$ cat config.mk
export PLATFORM = ihp-sg13g2
export DESIGN_NAME = rect_flip_engine_flat
export DESIGN_NICKNAME = d
export VERILOG_FILES = /design/src/rtl/rect_flip_engine_pkg.sv /design/src/rtl/rect_flip_engine_if.sv /design/src/rtl/rect_flip_engine_corner_mask.sv /design/src/rtl/rect_flip_engine.sv /design/src/flat_wrapper.sv
export SDC_FILE = /design/constraint.sdc
export NUM_CORES = 1
export LEC_CHECK = 0
export ABC_AREA = 1
export ABC_CLOCK_PERIOD_IN_PS = 4200
export BUFFER_PORTS_ARGS = -buffer_cell sg13g2_buf_2
export CORE_ASPECT_RATIO = 1.25
export CORE_MARGIN = 20
export CORE_UTILIZATION = 63
export CTS_BUF_LIST = sg13g2_buf_8
export CTS_CLUSTER_SIZE = 8
export DETAILED_ROUTE_END_ITERATION = 10
export PLACE_DENSITY_LB_ADDON = 0.12
export SLEW_MARGIN = 20
export SYNTH_ARGS = -nofsm -noshare
export SYNTH_HDL_FRONTEND = slang
export SYNTH_SLANG_ARGS = --single-unit
$ cat constraint.sdc
create_clock -name clk -period 4.2 [get_ports clk]
set_input_delay 0.63 -clock clk [delete_from_list [all_inputs] [get_ports clk]]
set_output_delay 0.63 -clock clk [all_outputs]
set_load 0.02 [all_outputs]
$ cat src/rtl/rect_flip_engine_pkg.sv
// Shared types and index helper for the rectangle flip engine.
// Matrix element (r,c) lives at bit N-1-(c*ROWS+r) of the packed matrix.
package rect_flip_engine_pkg;

    typedef enum logic [1:0] {
        ST_OK      = 2'd0,
        ST_NOSWAP  = 2'd1,
        ST_INVALID = 2'd2
    } rsp_status_e;

    typedef enum logic [1:0] {
        IDLE  = 2'd0,
        READY = 2'd1,
        EVAL  = 2'd2,
        RESP  = 2'd3
    } state_e;

    function automatic int bit_idx(input int r, input int c, input int rows, input int n);
        return n - 1 - (c * rows + r);
    endfunction

endpackage

$ cat src/rtl/rect_flip_engine_if.sv
// Load / command / response bus of the rectangle flip engine, plus matrix and counter taps.
interface rect_flip_engine_if #(
    parameter int ROWS  = 4,
    parameter int COLS  = 4,
    parameter int CNT_W = 16
);
    localparam int N  = ROWS * COLS;
    localparam int RW = $clog2(ROWS);
    localparam int CW = $clog2(COLS);

    logic                               load_valid;
    logic                               load_ready;
    logic [N-1:0]                       load_data;
    logic                               cmd_valid;
    logic                               cmd_ready;
    logic [RW-1:0]                      cmd_r1;
    logic [RW-1:0]                      cmd_r2;
    logic [CW-1:0]                      cmd_c1;
    logic [CW-1:0]                      cmd_c2;
    logic                               cmd_force;
    logic                               rsp_valid;
    logic                               rsp_ready;
    rect_flip_engine_pkg::rsp_status_e  rsp_status;
    logic [N-1:0]                       m_out;
    logic [CNT_W-1:0]                   swap_cnt;
    logic [CNT_W-1:0]                   reject_cnt;

    modport slave (
        input  load_valid, load_data, cmd_valid, cmd_r1, cmd_r2, cmd_c1, cmd_c2,
               cmd_force, rsp_ready,
        output load_ready, cmd_ready, rsp_valid, rsp_status, m_out, swap_cnt, reject_cnt
    );

    modport master (
        output load_valid, load_data, cmd_valid, cmd_r1, cmd_r2, cmd_c1, cmd_c2,
               cmd_force, rsp_ready,
        input  load_ready, cmd_ready, rsp_valid, rsp_status, m_out, swap_cnt, reject_cnt
    );

endinterface

$ cat src/rtl/rect_flip_engine_corner_mask.sv
// Combinational rectangle decode: index validity, 4-corner flip mask and the corner values.
module rect_flip_engine_corner_mask
    import rect_flip_engine_pkg::*;
#(
    parameter int ROWS = 4,
    parameter int COLS = 4,
    localparam int N   = ROWS * COLS,
    localparam int RW  = $clog2(ROWS),
    localparam int CW  = $clog2(COLS)
) (
    input  logic [N-1:0]  i_matrix,
    input  logic [RW-1:0] i_r1,
    input  logic [RW-1:0] i_r2,
    input  logic [CW-1:0] i_c1,
    input  logic [CW-1:0] i_c2,
    output logic          o_idx_ok,
    output logic [N-1:0]  o_mask,
    output logic          o_a,
    output logic          o_b,
    output logic          o_c,
    output logic          o_d
);
    localparam int IW = $clog2(N);

    logic [IW-1:0] w_ia, w_ib, w_ic, w_id;

    // NOTE: every output gets a default before the conditional writes, so no latch is inferred.
    always_comb begin
        w_ia = IW'(bit_idx(int'(i_r1), int'(i_c1), ROWS, N));
        w_ib = IW'(bit_idx(int'(i_r1), int'(i_c2), ROWS, N));
        w_ic = IW'(bit_idx(int'(i_r2), int'(i_c1), ROWS, N));
        w_id = IW'(bit_idx(int'(i_r2), int'(i_c2), ROWS, N));
        o_idx_ok = (i_r1 != i_r2) && (i_c1 != i_c2)
                && (int'(i_r1) < ROWS) && (int'(i_r2) < ROWS)
                && (int'(i_c1) < COLS) && (int'(i_c2) < COLS);
        o_mask = '0;
        o_a    = 1'b0;
        o_b    = 1'b0;
        o_c    = 1'b0;
        o_d    = 1'b0;
        if (o_idx_ok) begin
            o_mask[w_ia] = 1'b1;
            o_mask[w_ib] = 1'b1;
            o_mask[w_ic] = 1'b1;
            o_mask[w_id] = 1'b1;
            o_a = i_matrix[w_ia];
            o_b = i_matrix[w_ib];
            o_c = i_matrix[w_ic];
            o_d = i_matrix[w_id];
        end
    end

endmodule

$ cat src/rtl/rect_flip_engine.sv
// Stateful rectangle-loop swap engine: matrix register, command FSM, response and
// saturating swap/reject counters around a combinational corner decoder.
module rect_flip_engine
    import rect_flip_engine_pkg::*;
#(
    parameter int ROWS  = 4,
    parameter int COLS  = 4,
    parameter int CNT_W = 16
) (
    input  logic               clk,
    input  logic               rst_n,
    rect_flip_engine_if.slave  bus
);
    localparam int N  = ROWS * COLS;
    localparam int RW = $clog2(ROWS);
    localparam int CW = $clog2(COLS);
    localparam logic [CNT_W-1:0] CNT_MAX = '1;

    state_e           r_state;
    logic [N-1:0]     r_matrix;
    logic [RW-1:0]    r_r1, r_r2;
    logic [CW-1:0]    r_c1, r_c2;
    logic             r_force;
    rsp_status_e      r_rsp_status;
    logic             r_rsp_valid;
    logic             r_load_ready;
    logic             r_cmd_en;
    logic [CNT_W-1:0] r_swap_cnt;
    logic [CNT_W-1:0] r_reject_cnt;

    logic             w_idx_ok;
    logic [N-1:0]     w_mask;
    logic             w_a, w_b, w_c, w_d;
    logic             w_load_fire;
    logic             w_cmd_fire;
    rsp_status_e      w_status;

    rect_flip_engine_corner_mask #(
        .ROWS (ROWS),
        .COLS (COLS)
    ) u_corner_mask (
        .i_matrix (r_matrix),
        .i_r1     (r_r1),
        .i_r2     (r_r2),
        .i_c1     (r_c1),
        .i_c2     (r_c2),
        .o_idx_ok (w_idx_ok),
        .o_mask   (w_mask),
        .o_a      (w_a),
        .o_b      (w_b),
        .o_c      (w_c),
        .o_d      (w_d)
    );

    // A pending load blocks command acceptance in the same cycle.
    assign bus.cmd_ready  = r_cmd_en & ~bus.load_valid;
    assign bus.load_ready = r_load_ready;
    assign bus.rsp_valid  = r_rsp_valid;
    assign bus.rsp_status = r_rsp_status;
    assign bus.m_out      = r_matrix;
    assign bus.swap_cnt   = r_swap_cnt;
    assign bus.reject_cnt = r_reject_cnt;

    assign w_load_fire = bus.load_valid & r_load_ready;
    assign w_cmd_fire  = bus.cmd_valid & bus.cmd_ready;

    always_comb begin
        if (!w_idx_ok)
            w_status = ST_INVALID;
        else if (r_force || ((w_a == w_d) && (w_b == w_c) && (w_a != w_b)))
            w_status = ST_OK;
        else
            w_status = ST_NOSWAP;
    end

    // NOTE: all state updates use non-blocking assignments so every register samples pre-edge values.
    always_ff @(posedge clk) begin
        if (!rst_n) begin
            r_state      <= IDLE;
            r_matrix     <= '0;
            r_r1         <= '0;
            r_r2         <= '0;
            r_c1         <= '0;
            r_c2         <= '0;
            r_force      <= 1'b0;
            r_rsp_status <= ST_OK;
            r_rsp_valid  <= 1'b0;
            r_load_ready <= 1'b1;
            r_cmd_en     <= 1'b0;
            r_swap_cnt   <= '0;
            r_reject_cnt <= '0;
        end else begin
            case (r_state)
                IDLE, READY: begin
                    if (w_load_fire) begin
                        r_matrix     <= bus.load_data;
                        r_swap_cnt   <= '0;
                        r_reject_cnt <= '0;
                        r_state      <= READY;
                        r_cmd_en     <= 1'b1;
                    end else if (w_cmd_fire) begin
                        r_r1         <= bus.cmd_r1;
                        r_r2         <= bus.cmd_r2;
                        r_c1         <= bus.cmd_c1;
                        r_c2         <= bus.cmd_c2;
                        r_force      <= bus.cmd_force;
                        r_state      <= EVAL;
                        r_load_ready <= 1'b0;
                        r_cmd_en     <= 1'b0;
                    end
                end
                EVAL: begin
                    r_rsp_status <= w_status;
                    r_rsp_valid  <= 1'b1;
                    r_state      <= RESP;
                    if (w_status == ST_OK) begin
                        r_matrix <= r_matrix ^ w_mask;
                        if (r_swap_cnt != CNT_MAX)
                            r_swap_cnt <= r_swap_cnt + CNT_W'(1);
                    end else if (r_reject_cnt != CNT_MAX) begin
                        r_reject_cnt <= r_reject_cnt + CNT_W'(1);
                    end
                end
                RESP: begin
                    if (bus.rsp_ready) begin
                        r_rsp_valid  <= 1'b0;
                        r_state      <= READY;
                        r_load_ready <= 1'b1;
                        r_cmd_en     <= 1'b1;
                    end
                end
                default: r_state <= IDLE;
            endcase
        end
    end

endmodule

$ cat src/flat_wrapper.sv
// flat-port wrapper written by rule: the top's interface ports become plain ports
module rect_flip_engine_flat import rect_flip_engine_pkg::*;
#(
    parameter int ROWS  = 4,
    parameter int COLS  = 4,
    parameter int CNT_W = 16
)
  (clk, rst_n, bus_load_valid, bus_load_data, bus_cmd_valid, bus_cmd_r1, bus_cmd_r2, bus_cmd_c1, bus_cmd_c2, bus_cmd_force, bus_rsp_ready, bus_load_ready, bus_cmd_ready, bus_rsp_valid, bus_rsp_status, bus_m_out, bus_swap_cnt, bus_reject_cnt);
  rect_flip_engine_if #(.ROWS(ROWS), .COLS(COLS), .CNT_W(CNT_W)) bus_i ();
  input  logic clk;
  input  logic rst_n;
  input wire logic [$bits(bus_i.load_valid)-1:0] bus_load_valid;
  input wire logic [$bits(bus_i.load_data)-1:0] bus_load_data;
  input wire logic [$bits(bus_i.cmd_valid)-1:0] bus_cmd_valid;
  input wire logic [$bits(bus_i.cmd_r1)-1:0] bus_cmd_r1;
  input wire logic [$bits(bus_i.cmd_r2)-1:0] bus_cmd_r2;
  input wire logic [$bits(bus_i.cmd_c1)-1:0] bus_cmd_c1;
  input wire logic [$bits(bus_i.cmd_c2)-1:0] bus_cmd_c2;
  input wire logic [$bits(bus_i.cmd_force)-1:0] bus_cmd_force;
  input wire logic [$bits(bus_i.rsp_ready)-1:0] bus_rsp_ready;
  output wire logic [$bits(bus_i.load_ready)-1:0] bus_load_ready;
  output wire logic [$bits(bus_i.cmd_ready)-1:0] bus_cmd_ready;
  output wire logic [$bits(bus_i.rsp_valid)-1:0] bus_rsp_valid;
  output wire logic [$bits(bus_i.rsp_status)-1:0] bus_rsp_status;
  output wire logic [$bits(bus_i.m_out)-1:0] bus_m_out;
  output wire logic [$bits(bus_i.swap_cnt)-1:0] bus_swap_cnt;
  output wire logic [$bits(bus_i.reject_cnt)-1:0] bus_reject_cnt;
  assign bus_i.load_valid = bus_load_valid;
  assign bus_i.load_data = bus_load_data;
  assign bus_i.cmd_valid = bus_cmd_valid;
  assign bus_i.cmd_r1 = bus_cmd_r1;
  assign bus_i.cmd_r2 = bus_cmd_r2;
  assign bus_i.cmd_c1 = bus_cmd_c1;
  assign bus_i.cmd_c2 = bus_cmd_c2;
  assign bus_i.cmd_force = bus_cmd_force;
  assign bus_i.rsp_ready = bus_rsp_ready;
  assign bus_load_ready = bus_i.load_ready;
  assign bus_cmd_ready = bus_i.cmd_ready;
  assign bus_rsp_valid = bus_i.rsp_valid;
  assign bus_rsp_status = bus_i.rsp_status;
  assign bus_m_out = bus_i.m_out;
  assign bus_swap_cnt = bus_i.swap_cnt;
  assign bus_reject_cnt = bus_i.reject_cnt;
  rect_flip_engine #(.ROWS(ROWS), .COLS(COLS), .CNT_W(CNT_W)) u_core (.clk(clk), .rst_n(rst_n), .bus(bus_i));
endmodule
# Word level (Yosys, flattened, before mapping)
# Index checks and enable logic that the tools add are counted.
# Widths: inputs -> output; s select.
dict set report word_totals {
  input_bits 30
  output_inout_bits 53
  reg_bits 64
}
dict set report op_classes {
  eq_ne 19
  reduce_logical 22
  addsub 10
  n_mux 45
  bitwise_logic 9
  magnitude_cmp 8
}
# operator n
set op_table {}
lappend op_table {{$mux 16} 8}
lappend op_table {{$pmux 16 s2} 3}
lappend op_table {{$or 16x16->16} 3}
lappend op_table {{$add 16x1->16 const B} 2}
lappend op_table {{$ne 16x16->1 const B} 2}
lappend op_table {{$lt 4x5->1 const B} 4}
lappend op_table {{$mux 1} 18}
lappend op_table {{$add 4x2->4} 4}
lappend op_table {{$bmux 1 s4} 4}
lappend op_table {{$demux 1 s4} 4}
lappend op_table {{$ge 4x1->1 const B} 4}
lappend op_table {{$sub 4x4->4 const A} 4}
lappend op_table {{$xor 16x16->16} 1}
lappend op_table {{$reduce_and 4->1} 3}
lappend op_table {{$ne 2x1->1 const B} 5}
lappend op_table {{$reduce_and 3->1} 3}
lappend op_table {{$mux 2} 4}
lappend op_table {{$logic_and 1x1->1} 7}
lappend op_table {{$ne 2x2->1 const B} 3}
lappend op_table {{$pmux 1 s2} 3}
lappend op_table {{$pmux 2 s3} 1}
lappend op_table {{$reduce_bool 2->1} 3}
lappend op_table {{$eq 2x2->1 const B} 2}
lappend op_table {{$logic_not 2->1} 2}
lappend op_table {{other kinds (10)} 16}

# Longest topological paths before layout
# Gate-level depths: netlist (run 1).
dict set report depth {
  word_depth 14
  ltp_mapped 21
  depth_no_buf 18
}

# Cells and area by module
# Synthesis (run 1) repeated with hierarchy kept, for this count alone.
dict set report hier_totals {
  hier_cells 561
  hier_area_um2 7462.6
}
# module n_inst cells_each seq_area_each_um2 area_per_inst_um2
set by_module_without_submodules {}
lappend by_module_without_submodules {rect_flip_engine 1 418 3135.3 6219.7}
lappend by_module_without_submodules {rect_flip_engine_corner_mask 1 143 0.0 1242.9}

# Worst setup path before layout (run 1)
# OpenSTA, ideal clock, no wires.
dict set report synth_timing {
  kind {reg2reg}
  from {register u_core.r_reject_cnt[1], in the netlist u_core.bus.reject_cnt[1]}
  to {register u_core.r_reject_cnt[10], in the netlist u_core.bus.reject_cnt[10]}
  path_stages_with_launch 15
  slack_ns 2.526
  setup_ns 0.118
  n_path_buf 2
  arrival_ns 1.556
  synth_period_minus_slack_ns 1.674
  cell_sequence {dfrbpq_1 > nand2_2 > nor3_2 > nand4_1 > nor3_2 > nand4_1 > nor3_2 > nand3_1 > nand2_2 > nand2_2 > buf_8 > buf_16 > nand2_2 > nand2_2 > nor2_2}
}
dict set report synth_between {
  elab_chain_len 4
  word_cells_on_any_way 7
  classes_between {add/sub: 1; eq/ne: 2; mux: 3; reduce/logical: 1}
}
# item line_no
set synth_rtl {}
lappend synth_rtl {{from (decl)} rect_flip_engine.sv:29} ;# logic [CNT_W-1:0] r_reject_cnt;
lappend synth_rtl {{from (signal assigned)} rect_flip_engine.sv:121} ;# r_reject_cnt <= r_reject_cnt + CNT_W'(1);
lappend synth_rtl {{$add 16x1->16} rect_flip_engine.sv:121}
lappend synth_rtl {{$mux 16} rect_flip_engine.sv:120} ;# end else if (r_reject_cnt != CNT_MAX) begin
lappend synth_rtl {{$mux 16} rect_flip_engine.sv:116} ;# if (w_status == ST_OK) begin
lappend synth_rtl {{$pmux 16 s2} rect_flip_engine.sv:93} ;# case (r_state)
# Several ways; a longest one is shown, not always the timed one. The select of a mux whose other input is x is not followed.
# A chain may end at the register's enable or synchronous reset.

# Worst setup path in the final report (run 1)
dict set report layout_timing {
  from {register u_core.r_r2[0]}
  to {register u_core.r_reject_cnt[0], in the netlist u_core.bus.reject_cnt[0]}
}
dict set report layout_between {
  elab_chain_len 14
  word_cells_on_any_way 25
  classes_between {add/sub: 4; eq/ne: 5; mux: 10; reduce/logical: 6}
}
# item line_no
set layout_rtl {}
lappend layout_rtl {{from (decl)} rect_flip_engine.sv:21} ;# logic [RW-1:0] r_r1, r_r2;
lappend layout_rtl {{from (signal assigned)} rect_flip_engine.sv:103} ;# r_r2 <= bus.cmd_r2;
lappend layout_rtl {{$add 4x2->4} rect_flip_engine_pkg.sv:19} ;# return n - 1 - (c * rows + r);
lappend layout_rtl {{$sub 4x4->4} rect_flip_engine_pkg.sv:19}
lappend layout_rtl {{$bmux 1 s4, on equally long branches} {rect_flip_engine_corner_mask.sv:49, rect_flip_engine_corner_mask.sv:48}}
lappend layout_rtl {{$mux 1, on equally long branches} {rect_flip_engine_corner_mask.sv:49, rect_flip_engine_corner_mask.sv:48}}
lappend layout_rtl {{$mux 1} rect_flip_engine_corner_mask.sv:41} ;# if (o_idx_ok) begin
lappend layout_rtl {{$eq 1x1->1} rect_flip_engine.sv:70} ;# else if (r_force || ((w_a == w_d) && (w_b == w_c) && (w_a != w_b)))
lappend layout_rtl {{$logic_and 1x1->1 (2 in series)} rect_flip_engine.sv:70}
lappend layout_rtl {{$logic_or 1x1->1} rect_flip_engine.sv:70}
lappend layout_rtl {{$mux 1} rect_flip_engine.sv:70}
lappend layout_rtl {{$mux 2 *} rect_flip_engine.sv:68} ;# if (!w_idx_ok)
lappend layout_rtl {{$logic_not 2->1 *} rect_flip_engine.sv:116}
lappend layout_rtl {{$ne 2x2->1 (no source line) *} --}
lappend layout_rtl {{$reduce_and 4->1 (no source line) *} --}
# Mark *: on every way between the ends. The rest lies on a longest branch, timed or not. The select of a mux whose other input is x is not followed.

==> impl_metrics.py, run 1 <==
metrics = {
    "status": {
        "status": "finished with violations",
        "violations": "fanout limit",
    },
    "sta": {
        "maxSlewViolCount": 0,
        "layout_min_cycle_time_ps": 2371,
        "slew_headroom_pct": 85.30,
        "rsz0062_at_grt": "false",
        "timing.final.ws_setup_ps": 1829,
        "finClkSkew_ps": 2.946,
        "tns_ps": 0,
        "drv_fanout": 1,
        "fmax_mhz": 421.7,
        "post-route-period-util_pct": 56.45,
        "setup_viol": 0,
        "worst_slew_pin_slew_ps": 368.6,
        "hold_viol": 0,
    },
    "cts": {
        "cts_tree": "done",
        "path_clk_slew_ps": 30,
        "numCtsBuffers": 17,
        "cts_hold_buf": 0,
        "cts_buffer_depth": 2,
        "htreeDepth": 4,
        "post_cts_resized": 0,
        "cts.sinks": 64,
        "clock-root-buffer": "buf_8",
        "cts_setup_buffers": 0,
        "clock_latency_ps": 220,
    },
    "power_and_ir_drop": {
        "power.internal_w": 0.001249,
        "seqPwrFrac_pct": 57.2,
        "p_sw_w": 0.0003487,
        "powerDensity_nw_per_um2": 167.0,
        "power_frac_comb_pct": 13.9,
        "p_leak_nw": 210.8,
        "pwr-share-clk_pct": 28.9,
        "swShare_pct": 21.83,
        "power.ir.vdd_worst_uv": 1848,
    },
    "grt": {
        "grt_pass1_vias": 4304,
        "gr-total-overflow": 0,
        "track_usage_pct": 10.36,
        "antenna_found_initial": 0,
        "grt_pass1_wl_mm": 27.68,
        "grt_max_degree": 17,
    },
    "detailed_routing": {
        "vias": 4763,
        "antenna_left": 0,
        "drt_iter0_drc": 351,
        "wirelength_mm": 17.76,
        "first_pass_iters": 5,
        "vias_per_cell": 5.809,
        "drc": 0,
        "post_drt_wl_per_cell_microns": 21.66,
    },
    "synthesis": {
        "yosys.cell_count.top_type": "nand2_1",
        "ys_warn_count": 1,
        "syn_area_sq_um": 8036,
        "seq_area_frac_synth_pct": 39.02,
        "postSynthCellCount": 650,
        "yosysTopAreaCell": "dfrbpq_1",
        "synth_top_cell_area_share_pct": 39.02,
        "ys.flop_type": "dfrbpq_1",
        "syn_area_per_cell_sq_um": 12.36,
        "synth_common_cells": "nand2_1, nor2_1, a21oi_1",
        "synth_cell_types": 27,
        "ys_ff_latch": 64,
        "yosys-top-cells-area": "dfrbpq_1, a21oi_1, nand2_1",
    },
    "critical_path": {
        "reg2reg_from": "u_core.r_r2[0]$_SDFFE_PN0P_",
        "endpoint_kind": "register",
        "crit_start": "u_core.r_r2[0]$_SDFFE_PN0P_",
        "cp.arrival_ps": 2470,
        "start_kind": "register",
        "crit_fanout": 8,
        "cpMaxStageDelayCell": "dfrbpq_1",
        "worstSetupPathType": "register to register",
        "cp_cell_sequence": "buf_1 > nor2_1 > nand2_1 > nand2_1 > nor2_1 > nor2_1 > inv_1 > nand2_1 > nor2_1 > nor2_1 > nand2_1 > nand3_1 > a21oi_1 > nand2_2 > nand2_2 > buf_1 > buf_1 > buf_1 > nand2_1 > nand2_1 > nor2_1",
        "cpPeakStageDelay_ps": 220,
        "timing.rr.end": "u_core.bus.reject_cnt[0]$_SDFFE_PN0P_",
        "ff2ff_path_depth": 21,
        "crit_required_ps": 4300,
        "ff2ff_setup_slack_ps": 1830,
    },
    "job": {
        "maxCapViolCount": 0,
    },
    "final_layout": {
        "register_area_sq_um": 3135,
        "post_layout_nonfiller_instances": 820,
        "area_growth_pct": 19.03,
        "nets": 852,
        "diodes": 0,
        "drive_gt1_share_pct": 15.98,
        "fillers": 575,
        "utilization_pct": 78.45,
        "multi_input_area_sq_um": 4101,
    },
    "placement": {
        "dpl.hpwl_mm": 14.15,
        "dpl.cell_count": 803,
        "io_buffer_count": 82,
        "place.gp.congestion": 0.5036,
        "pre_cts_ws_ps": 1923,
    },
    "worst_hold_path": {
        "hold_depth": 2,
        "hold_end": "u_core.r_force$_SDFFE_PN0P_",
        "hp-class": "register to register",
        "hold_start": "u_core.r_force$_SDFFE_PN0P_",
    },
    "die": {
        "dieArea_sq_um": 23450,
        "rows": 32,
        "core_area_sq_um": 12190,
        "initial_utilization_pct": 65.91,
        "taps": 0,
        "num_io_pins": 83,
        "die_w_microns": 141.0,
        "die_h_microns": 166.3,
    },
}
==> area by class of cell <==
type / count / area share (%)
clock buffers: 17 / 4.192
flip-flops and latches: 64 / 32.78
tie cells: 64 / 4.856
inverters: 82 / 4.799
repair buffers: 118 / 10.51
multi-input cells: 475 / 42.87
==> worst max path at each step <==
stage | end | slack (ps) | depth (start not counted)
floorplan | u_core.bus.reject_cnt[10]$_SDFFE_PN0P_ | 2530 | 14
global placement | u_core.bus.reject_cnt[3]$_SDFFE_PN0P_ | 2040 | 21
detailed placement | u_core.bus.reject_cnt[0]$_SDFFE_PN0P_ | 1920 | 21
CTS | u_core.bus.reject_cnt[0]$_SDFFE_PN0P_ | 1890 | 21
global route | u_core.bus.reject_cnt[1]$_SDFFE_PN0P_ | 1620 | 21
finish | u_core.bus.reject_cnt[0]$_SDFFE_PN0P_ | 1830 | 21
==> worst max-delay path, delay by kind of cell, from the launching register on <==
kind	cells	cell delay, ps
simple gates	15	1150
buf+inv	5	730
flops	1	220
compound gates	1	140
==> registers in the layout (all words and copies together), names as in the netlist <==
| name | cells |
|---|---|
| u_core.r_cmd_en | 1 |
| u_core.bus.swap_cnt | 16 |
| u_core.r_c2 | 2 |
| u_core.bus.m_out | 16 |
| u_core.bus.rsp_status | 2 |
| u_core.r_r1 | 2 |
| u_core.r_r2 | 2 |
| u_core.r_force | 1 |
| u_core.r_state | 2 |
| u_core.bus.load_ready | 1 |
| u_core.bus.rsp_valid | 1 |
| u_core.r_c1 | 2 |
| u_core.bus.reject_cnt | 16 |
==> power by group through the flow <==
stage,clock network (W),registers [W],logic (W)
after CTS,0.000468,0.000914,0.000221
after global routing,0.000487,0.000919,0.000246
after floorplan,0,0.000928,0.000139
final,0.000461,0.000914,0.000222
after detailed placement,0,0.000921,0.000219
after global placement,0,0.000919,0.000212
==> cells by family after synthesis <==
logic type	count (synthesis)	synth area share [%]
flip-flops	64	39.02
XOR/XNOR	4	0.7225
other	1	0.09032
buffers and inverters	110	9.867
AND/OR/NAND/NOR	332	34.52
AO/OA/AOI/OAI	139	15.78
==> routing by layer <==
layer,global-route usage (%),routed length [microns],vias to the layer above
Metal2,29.43,9909,2109
Metal3,13.52,6554,224
Metal5,0,8,-
Metal4,0.3510,1286,2
Metal1,-,-,2428
==> stage by stage <==
stage,power (W),cell area (sq um),hold WS [ps]
4_1_cts,0.001603,9566,291.5
3_5_place_dp,0.001140,9165,282.8
2_1_floorplan,0.001067,8493,266.8
3_3_place_gp,0.001131,9165,280.5
6_report,0.001598,9566,291.4
5_1_grt,0.001652,9566,316.9
==> placed cells by master, fill, tap and decap left out, drive strengths merged <==
cell type  instances
and2               2
nor2             107
nand3             42
o21ai             43
inv               82
nor3              32
and3              12
xnor2              4
a21oi             92
a22oi              4
dfrbpq            64
nand2            119
buf              135
nor2b              7
nand2b             8
nand4              3
tiehi             64
Note: power is estimated with default switching activity, not from simulation.
==> run 2, diff against run 1 <==
--- a/config.mk
+++ b/config.mk
@@ -6,11 +6,11 @@
 export NUM_CORES = 1
 export LEC_CHECK = 0
 export ABC_AREA = 1
-export ABC_CLOCK_PERIOD_IN_PS = 4200
+export ABC_CLOCK_PERIOD_IN_PS = 2300
 export BUFFER_PORTS_ARGS = -buffer_cell sg13g2_buf_2
 export CORE_ASPECT_RATIO = 1.25
 export CORE_MARGIN = 20
-export CORE_UTILIZATION = 63
+export CORE_UTILIZATION = 59
 export CTS_BUF_LIST = sg13g2_buf_8
 export CTS_CLUSTER_SIZE = 8
 export DETAILED_ROUTE_END_ITERATION = 10
==> constraint.sdc (replaced) <==
create_clock -name clk -period 2.3 [get_ports clk]
set_input_delay 0.345 -clock clk [delete_from_list [all_inputs] [get_ports clk]]
set_output_delay 0.345 -clock clk [all_outputs]
set_load 0.02 [all_outputs]
==> run 2 against run 1 <==
  * The flow still finishes with violations (fanout limit)
  * Core utilization fell by 4.4 points
  * Clock-buffer cell count did not move
  * Worst hold slack barely moved
  * Die area rose by 5.0%
  * Via count rose by 2.3%
  * Register-to-register slack got worse by 1600 ps
  * Combinational power rose by 85%
  * Sequential power rose by 83%
  * Critical path type unchanged
  * Critical endpoint is now u_core.bus.reject_cnt[2]$_SDFFE_PN0P_
  * Highest routed layer is now Metal4
==> impl_metrics.py, run 2 (synthesis results as in run 1) <==
metrics = {
    "die": {
        "rows": 33,
        "num_io_pins": 83,
        "die_w_microns": 144.4,
        "die_h_microns": 170.5,
        "core_area_sq_um": 12990,
        "initial_utilization_pct": 61.85,
        "dieArea_sq_um": 24610,
        "taps": 0,
    },
    "cts": {
        "numCtsBuffers": 17,
        "path_clk_slew_ps": 30,
        "cts_hold_buf": 0,
        "cts_buffer_depth": 2,
        "clock_latency_ps": 230,
        "cts_setup_buffers": 0,
        "htreeDepth": 4,
        "post_cts_resized": 0,
        "clock-root-buffer": "buf_8",
        "cts_tree": "done",
        "cts.sinks": 64,
    },
    "job": {
        "maxCapViolCount": 0,
    },
    "sta": {
        "finClkSkew_ps": 4.384,
        "tns_ps": 0,
        "fmax_mhz": 493.5,
        "maxSlewViolCount": 0,
        "rsz0062_at_grt": "false",
        "slew_headroom_pct": 84.26,
        "worst_slew_pin_slew_ps": 394.7,
        "hold_viol": 0,
        "post-route-period-util_pct": 88.10,
        "setup_viol": 0,
        "timing.final.ws_setup_ps": 273.7,
        "drv_fanout": 1,
        "layout_min_cycle_time_ps": 2026,
    },
    "grt": {
        "grt_pass1_vias": 4465,
        "gr-total-overflow": 0,
        "grt_pass1_wl_mm": 28.52,
        "grt_max_degree": 17,
        "track_usage_pct": 10.12,
        "antenna_found_initial": 0,
    },
    "status": {
        "violations": "fanout limit",
        "status": "finished with violations",
    },
    "critical_path": {
        "cpMaxStageDelayCell": "dfrbpq_1",
        "start_kind": "register",
        "crit_fanout": 8,
        "crit_required_ps": 2400,
        "worstSetupPathType": "register to register",
        "endpoint_kind": "register",
        "cp_cell_sequence": "buf_1 > nor2_1 > nand2_1 > nand2_1 > nor2_1 > nor2_1 > nor2_1 > nand2_1 > inv_1 > nor2_1 > nand2_1 > nand3_1 > a21oi_1 > nand2_2 > nand2_2 > buf_1 > buf_1 > nor2_2 > nor2_1",
        "ff2ff_setup_slack_ps": 270,
        "cp_common_cell": "nor2_1",
        "cp.arrival_ps": 2130,
        "cpPeakStageDelay_ps": 210,
    },
    "detailed_routing": {
        "antenna_left": 0,
        "drc": 0,
        "drt-metal2-wl_mm": 9.991,
        "vias": 4871,
        "vias_per_cell": 5.883,
        "dr_wl_metal4_mm": 1.581,
        "wl_metal3_mm": 6.392,
        "first_pass_iters": 4,
        "wirelength_mm": 17.97,
        "post_drt_wl_per_cell_microns": 21.70,
        "drt_iter0_drc": 430,
    },
    "placement": {
        "place.gp.congestion": 0.5182,
        "dpl.hpwl_mm": 14.62,
        "io_buffer_count": 82,
        "pre_cts_ws_ps": 282.3,
    },
    "final_layout": {
        "area_growth_pct": 19.76,
        "nets": 860,
        "layout_commonest_cell": "nand2_1",
        "diodes": 0,
        "fillers": 657,
        "drive_gt1_share_pct": 15.82,
        "final_cell_mix": "nand2_1, nor2_1, a21oi_1",
    },
    "power_and_ir_drop": {
        "powerDensity_nw_per_um2": 304.5,
        "p_leak_nw": 254.8,
        "power.ir.vdd_worst_uv": 4202,
    },
    "worst_hold_path": {
        "hp-class": "register to register",
    },
}
==> run 2: changes by cell type in the layout (fill, tap and decap cells not counted) <==
cell	previous run	this run
buf_1	36	44
==> run 2: area by class of cell <==
| class | instances | area (sq um) | share of cell area (%) |
|---|---|---|---|
| repair buffers | 126 | 1063 | 11.05 |
| clock buffers | 17 | 401.0 | 4.167 |
| multi-input cells | 475 | 4101 | 42.61 |
| tie cells | 64 | 464.5 | 4.827 |
| flip-flops and latches | 64 | 3135 | 32.58 |
| inverters | 82 | 459.0 | 4.770 |
==> run 2: layer usage <==
layer   GRT usage (%)  part of all wire [%]
Metal2          30.11                    56
Metal3          12.56                    36
Metal4         0.3840                   8.8
Metal5              0                     0
==> run 2: power breakdown <==
group	internal [W]	switching, W
Clock	0.000536	0.000316
Combinational	0.000143	0.000268
Sequential	0.00160	0.0000632
==> run 2: metrics by stage <==
stage / hold WS (ps) / utilization [%] / std cells / area, sq um / power (W)
6_report: 291.6 / 74.07 / 828 / 9624 / 0.002930
2_1_floorplan: 266.8 / - / 713 / 8493 / 0.001949
4_1_cts: 292.6 / 74.07 / 828 / 9624 / 0.002940
3_5_place_dp: 283.8 / 70.98 / 811 / 9223 / 0.002086
5_1_grt: 310.1 / 74.07 / 828 / 9624 / 0.003042
3_3_place_gp: 289.3 / 70.98 / 811 / 9223 / 0.002069
==> run 2: worst paths after layout <==
check,from,end,cells after the start
worst max-delay path,u_core.r_r2[0]$_SDFFE_PN0P_,u_core.bus.reject_cnt[2]$_SDFFE_PN0P_,19
worst min-delay path,u_core.r_force$_SDFFE_PN0P_,u_core.r_force$_SDFFE_PN0P_,2
worst max register to register,u_core.r_r2[0]$_SDFFE_PN0P_,u_core.bus.reject_cnt[2]$_SDFFE_PN0P_,19
worst min register to register,u_core.r_force$_SDFFE_PN0P_,u_core.r_force$_SDFFE_PN0P_,2
==> run 2: worst max-delay path, delay by kind of cell (launching register included) <==
family | cells | cell delay, ps
DFF | 1 | 210
AOI/OAI and AO/OA | 1 | 140
and+or+nand+nor | 14 | 1040
buffers and inverters | 4 | 520
==> run 3, diff against run 2 <==
--- a/config.mk
+++ b/config.mk
@@ -6,15 +6,16 @@
 export NUM_CORES = 1
 export LEC_CHECK = 0
 export ABC_AREA = 1
-export ABC_CLOCK_PERIOD_IN_PS = 2300
+export ABC_CLOCK_PERIOD_IN_PS = 2400
 export BUFFER_PORTS_ARGS = -buffer_cell sg13g2_buf_2
 export CORE_ASPECT_RATIO = 1.25
 export CORE_MARGIN = 20
-export CORE_UTILIZATION = 59
+export CORE_UTILIZATION = 63
 export CTS_BUF_LIST = sg13g2_buf_8
 export CTS_CLUSTER_SIZE = 8
 export DETAILED_ROUTE_END_ITERATION = 10
 export PLACE_DENSITY_LB_ADDON = 0.12
+export SETUP_SLACK_MARGIN = 0.15
 export SLEW_MARGIN = 20
 export SYNTH_ARGS = -nofsm -noshare
 export SYNTH_HDL_FRONTEND = slang
==> constraint.sdc (replaced) <==
create_clock -name clk -period 2.4 [get_ports clk]
set_input_delay 0.36 -clock clk [delete_from_list [all_inputs] [get_ports clk]]
set_output_delay 0.36 -clock clk [all_outputs]
set_load 0.02 [all_outputs]
==> run 3 against run 2 <==
  * The flow still finishes with violations (fanout limit)
  * Total power fell by 4.5%
  * Largest power group unchanged
  * Cell count fell by 0.72%
  * Sequential share of layout area rose by 0.099 points
  * Sequential power fell by 4%
  * Via count fell by 1.2%
  * Critical path depth fell by 1
==> impl_metrics.py, run 3 (synthesis results as in run 1) <==
metrics = {
    "detailed_routing": {
        "wirelength_mm": 17.38,
        "vias": 4814,
        "first_pass_iters": 4,
        "drc": 0,
        "antenna_left": 0,
        "post_drt_wl_per_cell_microns": 21.15,
        "vias_per_cell": 5.856,
        "drt_iter0_drc": 361,
    },
    "sta": {
        "tns_ps": 0,
        "hold_viol": 0,
        "finClkSkew_ps": 2.772,
        "post-route-period-util_pct": 84.98,
        "slew_headroom_pct": 85.03,
        "drv_fanout": 1,
        "setup_viol": 0,
        "fmax_mhz": 490.3,
        "maxSlewViolCount": 0,
        "rsz0062_at_grt": "false",
        "worst_slew_pin_slew_ps": 375.4,
        "layout_min_cycle_time_ps": 2040,
        "holdWs_ps": 293.8,
    },
    "grt": {
        "gr-usage-metal2_pct": 28.82,
        "track_usage_pct": 10.19,
        "use_metal3_pct": 13.30,
        "grt_max_degree": 17,
        "antenna_found_initial": 0,
        "gr-total-overflow": 0,
        "grt_use_metal4_pct": 0.4485,
        "grt_pass1_wl_mm": 27.48,
        "busiest_layer": "Metal2",
        "grt_pass1_vias": 4374,
    },
    "die": {
        "num_io_pins": 83,
        "core_area_sq_um": 12190,
        "taps": 0,
        "die_w_microns": 141.0,
        "die_h_microns": 166.3,
        "dieArea_sq_um": 23450,
        "initial_utilization_pct": 65.91,
        "rows": 32,
    },
    "critical_path": {
        "cp.arrival_ps": 2130,
        "crit_required_ps": 2490,
        "ff2ff_setup_slack_ps": 360,
        "crit_end": "u_core.bus.reject_cnt[13]$_SDFFE_PN0P_",
        "crit_fanout": 7,
        "worstSetupPathType": "register to register",
        "crit_start": "u_core.r_r2[0]$_SDFFE_PN0P_",
        "timing.rr.end": "u_core.bus.reject_cnt[13]$_SDFFE_PN0P_",
        "cpPeakStageDelay_ps": 270,
        "ff2ff_path_depth": 18,
        "cp_cell_sequence": "buf_2 > nor2_1 > nand2_1 > nand2_1 > nor2_1 > nor2_1 > nor2_1 > nand2_1 > inv_1 > nor2_1 > nand2_1 > nand3_1 > a21oi_1 > nand2_2 > nand2_2 > buf_1 > nand2_1 > a21oi_1",
        "endpoint_kind": "register",
        "start_kind": "register",
        "reg2reg_from": "u_core.r_r2[0]$_SDFFE_PN0P_",
        "cpMaxStageDelayCell": "dfrbpq_1",
    },
    "cts": {
        "clock_latency_ps": 220,
        "clock-root-buffer": "buf_8",
        "numCtsBuffers": 17,
        "path_clk_slew_ps": 30,
        "cts_tree": "done",
        "cts.sinks": 64,
        "htreeDepth": 4,
        "cts_hold_buf": 0,
        "cts_buffer_depth": 2,
    },
    "final_layout": {
        "area_growth_pct": 19.39,
        "fillers": 531,
        "drive_gt1_share_pct": 16.67,
        "diodes": 0,
        "layout_commonest_cell": "nand2_1",
        "final_cell_mix": "nand2_1, nor2_1, a21oi_1",
        "final_cell_area_sq_um": 9595,
        "post_layout_nonfiller_instances": 822,
        "nets": 854,
    },
    "job": {
        "maxCapViolCount": 0,
    },
    "placement": {
        "io_buffer_count": 82,
        "placed_cell_area_sq_um": 9166,
        "dpl.hpwl_mm": 13.97,
        "place.gp.congestion": 0.5003,
        "dpl.cell_count": 803,
    },
    "power_and_ir_drop": {
        "swShare_pct": 21.79,
        "p_leak_nw": 217.1,
        "seqPwrFrac_pct": 57.2,
        "p_sw_w": 0.0006096,
        "power_frac_comb_pct": 14.0,
        "pwr-share-clk_pct": 28.9,
        "finalPower_w": 0.002797,
        "powerDensity_nw_per_um2": 291.5,
        "power.ir.vdd_worst_uv": 4224,
        "power.internal_w": 0.002187,
    },
    "status": {
        "violations": "fanout limit",
        "status": "finished with violations",
    },
    "worst_hold_path": {
        "hp-class": "register to register",
    },
}
==> run 3: changes by cell type in the layout (fill, tap and decap cells not counted) <==
cell / before / now
buf_1: 44 / 34
buf_2: 82 / 86
nand2_1: 107 / 105
nand2_2: 12 / 14
==> run 3: worst min path at each step <==
| stage | from | endpoint | depth (start not counted) |
|---|---|---|---|
| 6_report | u_core.r_force$_SDFFE_PN0P_ | u_core.r_force$_SDFFE_PN0P_ | 2 |
| 3_3_place_gp | u_core.r_force$_SDFFE_PN0P_ | u_core.r_force$_SDFFE_PN0P_ | 2 |
| 4_1_cts | u_core.r_force$_SDFFE_PN0P_ | u_core.r_force$_SDFFE_PN0P_ | 2 |
| 5_1_grt | u_core.r_force$_SDFFE_PN0P_ | u_core.r_force$_SDFFE_PN0P_ | 2 |
| 2_1_floorplan | u_core.r_force$_SDFFE_PN0P_ | u_core.r_force$_SDFFE_PN0P_ | 2 |
| 3_5_place_dp | u_core.r_force$_SDFFE_PN0P_ | u_core.r_force$_SDFFE_PN0P_ | 2 |
==> run 3: layout make-up <==
type	count	area [sq um]	area share [%]
inverter	82	459.0	4.784
multi-input combinational	475	4108	42.81
tie	64	464.5	4.841
timing repair buffer	120	1027	10.70
sequential	64	3135	32.68
clock buffer	17	401.0	4.179
==> run 3: worst max-delay path, delay by kind of cell, from the launching register on <==
kind	cells	cell delay, ps
flip-flops	1	270
AO/OA/AOI/OAI	2	210
buffers and inverters	3	390
AND/OR/NAND/NOR	13	1050
==> run 3: power by group through the flow <==
stage                     sequential, W  combinational, W  clock, W
final                           0.00160          0.000390  0.000807
after global routing            0.00161          0.000434  0.000854
after CTS                       0.00160          0.000385  0.000815
after detailed placement        0.00161          0.000383         0
after global placement          0.00161          0.000371         0
after floorplan                 0.00162          0.000243         0
==> run 3: through the flow <==
stage / setup slack, ps / util [%]
3_3_place_gp: 355.7 / 75.18
6_report: 360.4 / 78.69
2_1_floorplan: 726.4 / -
5_1_grt: 170.0 / 78.69
3_5_place_dp: 246.0 / 75.18
4_1_cts: 238.9 / 78.47
==> run 3: layer usage <==
layer   vias up  wire (microns)
Metal1     2433               -
Metal2     2133            9751
Metal4        4            1260
Metal5        -              14
Metal3      244            6356
==> run 3: repair_timing <==
action / in CTS / in global routing
endpoints found under the setup margin: 0 / 30
hold endpoints to repair: 0 / 0
setup buffers: 0 / 2
resized for setup: 0 / 5
